## src/rtl/shift_issue_stage.sv

```systemverilog
// shift_issue_stage: decodes OR1K shifts, resolves operands and queues them in a 2-entry skid buffer.
// Define SHIFT_ISSUE_FWD_EN to enable the fwd* bypass path.
module shift_issue_stage #(
    parameter int DEPTH_LOG2 = 1
) (
    input  logic        clock,
    input  logic        reset,
    input  logic        flush,
    input  logic        inValid,
    output logic        inReady,
    input  logic [31:0] instruction,
    input  logic [31:0] regAData,
    input  logic [31:0] regBData,
    input  logic        fwdValid,
    input  logic [4:0]  fwdReg,
    input  logic [31:0] fwdData,
    output logic        outValid,
    input  logic        outReady,
    output logic [1:0]  shiftControl,
    output logic [31:0] operantA,
    output logic [31:0] operantB,
    output logic [4:0]  destReg
);
    typedef enum logic [1:0] {EMPTY, ONE, TWO} state_t;
    typedef struct packed {
        logic [1:0]  ctrl;
        logic [31:0] a;
        logic [31:0] b;
        logic [4:0]  dest;
    } entry_t;

    if (DEPTH_LOG2 != 1) begin : g_depth_check
        $error("shift_issue_stage supports only DEPTH_LOG2 == 1");
    end

    state_t state_q, state_d;
    entry_t head_q, head_d, tail_q, tail_d, new_entry;
    logic is_reg, is_imm, accept, pop, write, hit_a, hit_b, unused;
    logic [4:0] idx_a, idx_b;

    assign idx_a = instruction[20:16];
    assign idx_b = instruction[15:11];
    assign is_reg = instruction[31:26] == 6'h38 && instruction[9:8] == 2'b00 && instruction[3:0] == 4'h8;
    assign is_imm = instruction[31:26] == 6'h2E;

`ifdef SHIFT_ISSUE_FWD_EN
    assign hit_a = fwdValid && fwdReg == idx_a;
    assign hit_b = fwdValid && fwdReg == idx_b;
    assign unused = ^{instruction[10], instruction[5]};
`else
    assign hit_a = 1'b0;
    assign hit_b = 1'b0;
    assign unused = ^{instruction[10], instruction[5], fwdValid, fwdReg};
`endif

    // r0 wins over any bypass match, so a forward to r0 is ignored
    always_comb begin
        new_entry.ctrl = instruction[7:6];
        new_entry.dest = instruction[25:21];
        new_entry.a = idx_a == 5'd0 ? 32'h0 : hit_a ? fwdData : regAData;
        new_entry.b = is_imm ? {27'b0, instruction[4:0]} :
                      idx_b == 5'd0 ? 32'h0 : hit_b ? fwdData : regBData;
    end

    assign inReady  = state_q != TWO && !reset && !flush;
    assign outValid = state_q != EMPTY;
    assign accept   = inValid && inReady;
    assign pop      = outValid && outReady;
    assign write    = accept && (is_reg || is_imm);

    always_comb begin
        state_d = state_q;
        head_d  = head_q;
        tail_d  = tail_q;
        case (state_q)
            EMPTY: begin
                state_d = write ? ONE : EMPTY;
                head_d  = write ? new_entry : head_q;
            end
            ONE: begin
                state_d = write && !pop ? TWO : !write && pop ? EMPTY : ONE;
                head_d  = write && pop ? new_entry : head_q;
                tail_d  = write && !pop ? new_entry : tail_q;
            end
            TWO: begin
                state_d = pop ? ONE : TWO;
                head_d  = pop ? tail_q : head_q;
            end
            default: state_d = EMPTY;
        endcase
        if (flush) state_d = EMPTY;
    end

    always_ff @(posedge clock) begin
        if (reset) begin
            state_q <= EMPTY;
            head_q  <= '0;
            tail_q  <= '0;
        end else begin
            state_q <= state_d;
            head_q  <= head_d;
            tail_q  <= tail_d;
        end
    end

    assign shiftControl = head_q.ctrl;
    assign operantA     = head_q.a;
    assign operantB     = head_q.b;
    assign destReg      = head_q.dest;
endmodule
```

## config.mk

```make
export PLATFORM = asap7
export DESIGN_NAME = shift_issue_stage
export DESIGN_NICKNAME = d
export VERILOG_FILES = /design/src/rtl/shift_issue_stage.sv
export SDC_FILE = /design/constraint.sdc
export NUM_CORES = 1
export LEC_CHECK = 0
export BUFFER_PORTS_ARGS = -buffer_cell BUFx4_ASAP7_75t_R
export CORE_ASPECT_RATIO = 0.6
export CORE_MARGIN = 2
export CORE_UTILIZATION = 49
export CORNER = TC
export DETAILED_ROUTE_END_ITERATION = 16
export PLACE_DENSITY = 0.85
export SETUP_SLACK_MARGIN = 30.0
export SYNTH_ARGS = -nofsm -noshare
export SYNTH_HDL_FRONTEND = slang
export SYNTH_SLANG_ARGS = --single-unit
export TNS_END_PERCENT = 30
```

## constraint.sdc

```tcl
# times in ps, capacitances in fF
create_clock -name clock -period 300 [get_ports clock]
set_clock_uncertainty 20 [all_clocks]
set_input_delay 45 -clock clock [delete_from_list [all_inputs] [get_ports clock]]
set_output_delay 45 -clock clock [all_outputs]
set_load 0.5 [all_outputs]
```

Word-level counts from Yosys, hierarchy flattened
Cells that the tools add are included.
{"block": "word_totals", "output_inout_bits": 73, "ff_bits": 144, "wordCells": 54, "inputBits": 139}
{"block": "classes", "eq_ne": 9, "mux": 12, "n_reduce_logical": 24}
{"op": "$mux 71", "n": 3}
{"op": "$pmux 71 s3", "n": 1}
{"op": "$mux 32", "n": 3}
{"op": "$eq 6x6->1 const B", "n": 2}
{"op": "$logic_and 1x1->1", "n": 10}
{"op": "$logic_not 5->1", "n": 2}
{"op": "$ne 2x2->1 const B", "n": 4}
{"op": "$pmux 2 s3", "n": 1}
{"op": "$eq 4x4->1 const B", "n": 1}
{"op": "$logic_not 1->1", "n": 4}
{"op": "$logic_not 2->1", "n": 2}
{"op": "$mux 2", "n": 2}
{"op": "$reduce_and 4->1", "n": 1}
{"op": "$reduce_bool 3->1", "n": 1}
{"op": "$eq 2x1->1 const B", "n": 1}
{"op": "$eq 2x2->1 const B", "n": 1}
{"op": "$mux 1", "n": 2}
{"op": "$reduce_and 2->1", "n": 1}
{"op": "$reduce_bool 2->1", "n": 1}
{"op": "$reduce_or 2->1", "n": 1}
{"op": "$logic_or 1x1->1", "n": 1}

Longest topological paths before layout
Gate-level depths: netlist (run 1).
{"block": "depth", "ltp_word": 10, "depth_mapped": 9, "mapped_depth_nobuf": 6}

Worst setup path after synthesis (run 1)
OpenSTA, ideal clock, no wires.
{"block": "synth_path", "kind": "register to register", "startpoint": "reg state_q[1]", "endpoint": "reg head_q (netlist bit destReg[2])", "arrival_time_ps": 255.8, "required_ps": 262.1, "setup_ps": 17.9, "slack_ps": 6.3, "path_stages_with_launch": 10, "cell_sequence": "DFFHQNx1 > BUFx6f > INVx3 > AO21x1 > OA211x2 > BUFx6f > NAND2x2 > BUFx3 > AND2x2 > OA21x2"}
{"block": "synth_between", "elab_chain_cells": 8, "elab_cells_between_ends": 17, "cone_classes": "eq/ne (6); mux (1); reduce/logical (10)"}
{"element": "start, declared", "line": "36", "text": "state_t state_q, state_d;"}
{"element": "start signal, assigned", "line": "100", "text": "state_q <= state_d;"}
{"element": "$ne 2x2->1", "line": "65", "text": "assign inReady = state_q != TWO && !reset && !flush;"}
{"element": "$logic_and 1x1->1 (2 in a row)", "line": "65"}
{"element": "$logic_and 1x1->1", "line": "67", "text": "assign accept = inValid && inReady;"}
{"element": "$logic_and 1x1->1", "line": "69", "text": "assign write = accept && (is_reg || is_imm);"}
{"element": "$logic_and 1x1->1", "line": "82", "text": "head_d = write && pop ? new_entry : head_q;"}
{"element": "$ne 2x2->1 (no line)"}
{"element": "$reduce_and 4->1 (no line)"}
{"element": "end signal, assigned", "line": "97", "text": "head_q <= '0;"}
{"element": "end signal, assigned", "line": "101", "text": "head_q <= head_d;"}
{"element": "end, declared", "line": "37", "text": "entry_t head_q, head_d, tail_q, tail_d, new_entry;"}
Several ways; a longest one is shown, not always the timed one.
A chain may end at the register's enable or synchronous reset.

Final worst setup path (run 1)
{"block": "layout_path", "startpoint": "reg state_q[1]", "endpoint": "reg head_q (netlist bit operantB[20])"}
The elaborated chain is that of the path after synthesis.

==> results.toml, run 1 <==
[worst_setup_path]
required_ps = 350
worstSetupEndpointType = "flip-flop"
cp-start-kind = "flip-flop"
cp_max_fo = 8
r2r_cells = 8
arrival_ps = 361
crit_type = "flip-flop to flip-flop"

[floorplan]
io_pins = 212
die-area_um2 = 345
core_area_um2 = 201
rows = 40
floorplan.initialDensity_pct = 51.0
die_h_um = 15.2
dieWidth_um = 22.7

[synth]
yosys_register_bits = 144
ys_async_sr_fraction_pct = 0
synth_area_leaders = "DFFHQNx1, AO21x1, AND3x1"
yosys_most_used_dff = "DFFHQNx1"
synth_top_area_share_pct = 40.9
syn_nets = 996
syn-cell-area_um2 = 103
yosysTopAreaCell = "DFFHQNx1"
seq_area_frac_synth_pct = 40.9
synth_area_per_cell_um2 = 0.120
ys_types = 26
syn-instance-count = 857
ys_warn_count = 1

[detailed_routing]
viasPerCell = 7.23
wl_m2_um = 1100
final_antenna_net_count = 0
first_iter_violations = 241
wl_per_cell_um = 2.32
dr_wl_m3_um = 1260
num_vias = 9249
top_layer = "M5"
wl_m4_um = 458
routed_wl_um = 2970
drc = 0
drt_first_pass_iters = 4

[global_route]
grt_pass1_wl_um = 4250
grt_use_total_pct = 9.60
grt_pass1_vias = 8032
grt_start_max_net_pins = 49
grt-ovfl-total = 0

[job]
drv_cap = 0

[timing]
slew_headroom_pct = 75.1
hold_viol = 0
fin_crit_ps = 311
fin_crit_sh_pct = 104
rsz0062_at_grt = "true"
drv_slew = 0
finalSetupViolations = 61
hold_slack_ps = 4.13
worst-slew-pin-transition_ps = 79.6
max_freq_mhz = 3210
worst_slack_ps = -11.1

[cts]
cts_tree = "built"
clk_latency_ps = 84
clock_path_buffers = 2
clk_pin_slew_ps = 15
cts-root-buf = "BUFx4"
htree_num_levels = 4
clock-sinks = 144
cts_made_buffers = 17

[pwr]
power_leakage_nw = 182
vdd_drop_max_mv = 5.02
p_total_mw = 1.29
power_density_mw_per_mm2 = 8700

[layout]
antenna_cells = 0
layout_common_cells = "BUFx4, AO21x1, DFFHQNx1"
syn2layout_area_growth_pct = 44.6
fin_area_um2 = 148
layout-drive-gt1-share_pct = 47.8
utilization_pct = 73.7
mostFrequentLayoutCell = "BUFx4"
nets = 1327

[placed_design]
dp_hpwl_um = 1780
postPlaceCellArea_um2 = 123
place.gp.congestion = 0.551
io_buffers = 171

[hold_path]
hold_depth = 4
hold_path_class = "input pin to flip-flop"

[outcome]
outcome = "finished, violations left"
violations = "negative setup slack"
## layout make-up
class / count / area, µm²
clock buffers: 31 / 5.63
well taps: 80 / 2.33
inverters: 107 / 4.75
flip-flops and latches: 144 / 42.0
fillers: 904 / 52.8
multi-input cells: 528 / 52.2
repair buffers: 390 / 41.4
## worst max-delay path, stage by stage, from the launching register on
cell and delay (ps):
DFFHQNx1 64, BUFx3 30, AO21x1 21, OA211x2 45, NAND2x2 24, BUFx6f 26, BUFx12f 21, OR3x1 16
OA211x2 26
## kinds of logic after synthesis
group | share of synthesized area (%)
compound gates | 25.3
flops | 40.9
buf+inv | 10.9
simple gates | 22.8
## sequential cells by signal (all words and copies together) (netlist names)
signal	count
tail_q	71
shiftControl	2
state_q	2
destReg	5
operantB	32
operantA	32
## layer usage
metal / global-route usage [%] / vias to the layer above
M4: 4.60 / 115
M3: 16.5 / 745
M5: 2.88 / 0
M6: 0 / 0
M2: 23.3 / 4808
M1: - / 3581
M7: 0 / -
## per-stage QoR
stage | setup WS (ps) | setup TNS [ps] | cells
floorplan | 9.40 | 0 | 857
global placement | -18.3 | -1101 | 1080
detailed placement | -18.7 | -1248 | 1080
CTS | -7.09 | -55.2 | 1235
global route | -17.9 | -823 | 1280
finish | -11.1 | -304 | 1280
## report_power, final
part | switching [mW] | internal, mW | leakage [nW] | total [mW]
sequential | 0.000168 | 0.572 | 31.5 | 0.572
clock | 0.219 | 0.377 | 8.20 | 0.596
combinational | 0.0446 | 0.0775 | 142 | 0.122
total | 0.264 | 1.03 | 182 | 1.29
## worst paths after layout
path / from / to / slack [ps]
max: state_q[1] / operantB[20] / -11
min: regBData[22] / tail_q[27] / 4
max reg2reg: state_q[1] / operantB[20] / -11
min reg2reg: tail_q[17] / tail_q[17] / 48
## what timing repair did
action | 4_1_cts | 5_1_grt
gates resized for setup | 50 | 52
setup buffers | 12 | 9
endpoints found under the hold margin | 68 | 30
pin swaps | 9 | 24
setup endpoints to repair | 146 | 146
hold buffers | 100 | 30
cloned | 12 | 6
## cells in the mapped netlist (2+ instances only)
cell type and n:
AO21x1 157, DFFHQNx1 144, AND3x1 120, INVx1 106, OA211x2 85, BUFx2 66
NAND2x1 53, NOR2x1 33, OR3x1 27, AND2x2 16, OA21x2 12, BUFx3 8
BUFx6f 6, AO22x1 5, AND4x1 4, OR4x1 3, NAND2x2 2, OR5x1 2
No activity file was read; power rests on OpenSTA's default activity.
==> run 2, diff against run 1 <==
Settings changed: SETUP_SLACK_MARGIN 30.0 to 15.0.
==> results.toml, run 2 (synthesis gave the netlist of run 1 again) <==
[outcome]
outcome = "finished, violations left"
violations = "negative setup slack"

[global_route]
grt-ovfl-total = 0
grt_use_total_pct = 9.59
grt_start_max_net_pins = 50
grt_pass1_vias = 8205
grt_pass1_wl_um = 4280

[pwr]
power_leakage_nw = 168
vdd_drop_max_mv = 4.19
power_density_mw_per_mm2 = 9040

[layout]
layout_common_cells = "BUFx4, AO21x1, DFFHQNx1"
mostFrequentLayoutCell = "BUFx4"
antenna_cells = 0
layout-drive-gt1-share_pct = 46.5
largest_reg_flops = 71
nets = 1309
syn2layout_area_growth_pct = 40.0
regMostFlops = "tail_q"
final_cells = 1263
fin_area_um2 = 144

[cts]
clk_latency_ps = 86
clk_pin_slew_ps = 16
cts_tree = "built"
clock_path_buffers = 2
clock-sinks = 144
cts-root-buf = "BUFx4"
htree_num_levels = 4
cts_made_buffers = 17

[worst_setup_path]
crit_type = "flip-flop to flip-flop"
rrSetupSlack_ps = -5
timing.rr.start = "state_q[1]"
cp_max_fo = 12
r2r_cells = 7
slowest_stage = "DFFHQNx1"
crit_buf_inv = 2
crit_family = "compound AO/OA/AOI/OAI gates"
cp-start-kind = "flip-flop"
arrival_ps = 357
required_ps = 352
max_stage_delay_ps = 64
worstSetupEndpointType = "flip-flop"
r2r-end = "operantB[20]"
worstPathCellList = "BUFx3 -> AO21x1 -> OA211x2 -> NAND2x2 -> BUFx6f -> OR3x1 -> OA211x2"
cp_common_cell = "OA211x2"

[detailed_routing]
wl_m2_um = 1050
num_vias = 9165
first_iter_violations = 270
final_antenna_net_count = 0
drt_first_pass_iters = 4
wl_m4_um = 455
wl_per_cell_um = 2.26
drc = 0
dr_wl_m3_um = 1230
routed_wl_um = 2850
viasPerCell = 7.26

[timing]
worst_slack_ps = -5.42
max_freq_mhz = 3270
fin_crit_ps = 305
drv_slew = 0
rsz0062_at_grt = "true"
final.setup.tns_ps = -194
finalSetupViolations = 66
hold_slack_ps = 4.47
slew_headroom_pct = 75.6
worst-slew-pin-transition_ps = 78.1
fin_crit_sh_pct = 102
hold_viol = 0

[placed_design]
postPlaceCellArea_um2 = 121
dp_hpwl_um = 1810
place_inst = 1070
place.gp.congestion = 0.547
io_buffers = 171

[floorplan]
die-area_um2 = 345
rows = 40
die_h_um = 15.2
dieWidth_um = 22.7
floorplan.initialDensity_pct = 51.0
io_pins = 212
core_area_um2 = 201

[hold_path]
hp-start = "reset"
hold_path_class = "input pin to flip-flop"
whs_endpoint = "tail_q[52]"
hold_depth = 4

[job]
drv_cap = 0
run 2: what timing repair did:
action	4_1_cts	5_1_grt
setup endpoints to repair	95	143
pin swaps	59	53
hold buffers	130	7
setup buffers	7	4
cloned	4	9
endpoints found under the hold margin	73	7
gates resized for setup	49	27
run 2: cell type report:
type | count | area (µm²)
Fill cell | 957 | 57.5
Multi-Input combinational cell | 527 | 51.5
Sequential cell | 144 | 42.0
Timing Repair Buffer | 373 | 37.2
Clock buffer | 24 | 5.09
Inverter | 107 | 4.75
Tap cell | 80 | 2.33
Clock inverter | 8 | 0.904
run 2: power breakdown:
part           switching [mW]  internal [mW]  leakage [nW]  total (mW)
clock                   0.242          0.366          8.46       0.608
sequential           0.000169          0.571          31.5       0.571
combinational          0.0436         0.0756           128       0.119
run 2: metal layers:
metal	GRT usage (%)	up-vias	share of wire, %
M1	-	3545	-
M6	0	0	0
M5	3.00	0	4.3
M4	4.72	111	16
M2	23.0	4748	37
M3	16.6	761	43
M7	0	-	0
run 2: how the worst max path moves through the flow:
stage                          from      endpoint  depth (start not counted)
floorplan                state_q[1]    destReg[2]                          9
CTS                      state_q[1]    destReg[2]                          7
finish                   state_q[1]  operantB[20]                          7
global placement     instruction[9]    destReg[2]                          8
global route             state_q[1]  operantA[22]                          6
detailed placement  instruction[27]    destReg[2]                          8
run 2: through the flow:
stage	util [%]	total power, mW	setup WS, ps
floorplan	-	0.630	9.40
global placement	60.4	0.675	-28.4
detailed placement	60.4	0.675	-28.8
CTS	69.8	1.30	-0.490
global route	71.4	1.32	-11.7
finish	71.4	1.30	-5.42
run 2: worst reg2reg max path, stage by stage (launching register included):
cell      delay, ps
DFFHQNx1         64
BUFx3            28
AO21x1           20
OA211x2          44
NAND2x2          35
BUFx6f           31
OR3x1            23
OA211x2          26
==> run 3, diff against run 2 <==
Settings changed: CORE_UTILIZATION 49 to 45, PLACE_DENSITY 0.85 to 0.79.
==> results.toml, run 3 (synthesis gave the netlist of run 1 again) <==
[outcome]
outcome = "completed"

[floorplan]
core_area_um2 = 220
die-area_um2 = 369
floorplan.initialDensity_pct = 46.6
die_h_um = 15.7
dieWidth_um = 23.5
io_pins = 212
rows = 42

[pwr]
power_density_mw_per_mm2 = 8350
power_frac_clock_pct = 42.2
p_seq_share_pct = 47.8
p_total_mw = 1.20
internal_power_mw = 0.923
vdd_drop_max_mv = 4.61
power_leakage_nw = 168
combPwrFrac_pct = 10.0
switching_power_mw = 0.274
swShare_pct = 22.9

[detailed_routing]
drt_first_pass_iters = 3
final_antenna_net_count = 0
drc = 0
viasPerCell = 7.26
num_vias = 9158
first_iter_violations = 181
wl_per_cell_um = 2.26
routed_wl_um = 2860

[timing]
fin_crit_ps = 300
hold_slack_ps = 3.23
drv_slew = 0
slew_headroom_pct = 56.5
rsz0062_at_grt = "true"
final.setup.tns_ps = 0
finalSetupViolations = 0
fin_crit_sh_pct = 100
worst_slack_ps = 0.0218
worst-slew-pin-transition_ps = 139
hold_viol = 0
max_freq_mhz = 3330

[job]
drv_cap = 0

[cts]
cts-root-buf = "BUFx4"
clock_path_buffers = 2
clk_pin_slew_ps = 15
htree_num_levels = 4
clk_latency_ps = 85
clock-sinks = 144
cts_made_buffers = 17
cts_tree = "built"

[global_route]
grt_pass1_vias = 8007
grt_use_total_pct = 8.83
grt-ovfl-total = 0
grt_pass1_wl_um = 4230
grt_start_max_net_pins = 75

[placed_design]
io_buffers = 171
postPlaceCellArea_um2 = 122
place.gp.congestion = 0.548
pre_cts_slack_ps = -20.0
place_inst = 1069
dp_hpwl_um = 1760

[worst_setup_path]
r2r-end = "tail_q[70]"
required_ps = 350
arrival_ps = 350
worstSetupEndpointType = "flip-flop"
rrSetupSlack_ps = 0.02
r2r_cells = 8
cp-start-kind = "flip-flop"
cp_max_fo = 6
crit_type = "flip-flop to flip-flop"
timing.rr.start = "state_q[1]"

[layout]
antenna_cells = 0
fillerInstances = 1112
syn2layout_area_growth_pct = 39.6
regMostFlops = "tail_q"
nets = 1304
largest_reg_flops = 71
layout_common_cells = "BUFx4, AO21x1, DFFHQNx1"
final_cells = 1262
regArea_um2 = 42.0
mostFrequentLayoutCell = "BUFx4"
multiInputGateArea_um2 = 52.1
fin_area_um2 = 143
layout-drive-gt1-share_pct = 47.2
utilization_pct = 65.0

[hold_path]
hp-start = "regBData[5]"
hold_depth = 4
whs_endpoint = "tail_q[10]"
hold_path_class = "input pin to flip-flop"
## run 3: cell count changes in the layout (fill, tap and decap cells not counted), moves of 3 or more
cell	change
NAND2x1	-11
BUFx12f	-3
BUFx4	-3
BUFx6f	-3
NAND2x2	+11
BUFx4f	+3
INVx3	+3
## run 3: routing by layer
metal	vias up	global-route usage, %	share of wire [%]	wire, µm
M1	3535	-	-	-
M2	4805	21.1	40	1130
M3	693	15.7	43	1240
M4	125	3.64	13	361
M5	0	2.71	4.4	127
M6	0	0	0	0
M7	-	0	0	0
## run 3: power by group through the flow
| stage | clock network [mW] | registers (mW) | logic [mW] |
|---|---|---|---|
| global placement | 0 | 0.590 | 0.0854 |
| finish | 0.505 | 0.572 | 0.120 |
| global route | 0.526 | 0.570 | 0.125 |
| CTS | 0.507 | 0.572 | 0.117 |
| detailed placement | 0 | 0.590 | 0.0857 |
| floorplan | 0 | 0.590 | 0.0400 |
## run 3: final cells by class
cell class              instances  area share [%]
clock buffers                  23            2.78
well taps                      84            1.71
clock inverters                 9           0.478
multi-input cells             527            36.4
inverters                     107            3.32
repair buffers                368            26.0
flip-flops and latches        144            29.3
## run 3: what timing repair did
action                                  CTS  global route
hold buffers                            127             8
pin swaps                                95            51
endpoints found under the setup margin  113           145
setup buffers                             4            10
hold endpoints to repair                 74             8
resized for setup                        49            28
cloned                                    5             7
## run 3: critical path, cell delays in order, from the launching register on
cell	delay [ps]
DFFHQNx1	64
BUFx3	28
BUFx6f	18
AND4x2	38
NAND2x2	20
BUFx6f	28
BUFx16f	25
NAND2x2	10
OA211x2	28
## run 3: worst max path at each step
stage                    to  slack [ps]            start
5_1_grt             inReady          -8       state_q[1]
3_5_place_dp   operantB[12]         -20  instruction[27]
4_1_cts             inReady          -2       state_q[0]
6_report         tail_q[70]        0.02       state_q[1]
2_1_floorplan    destReg[2]           9       state_q[1]
3_3_place_gp   operantB[11]         -19  instruction[27]
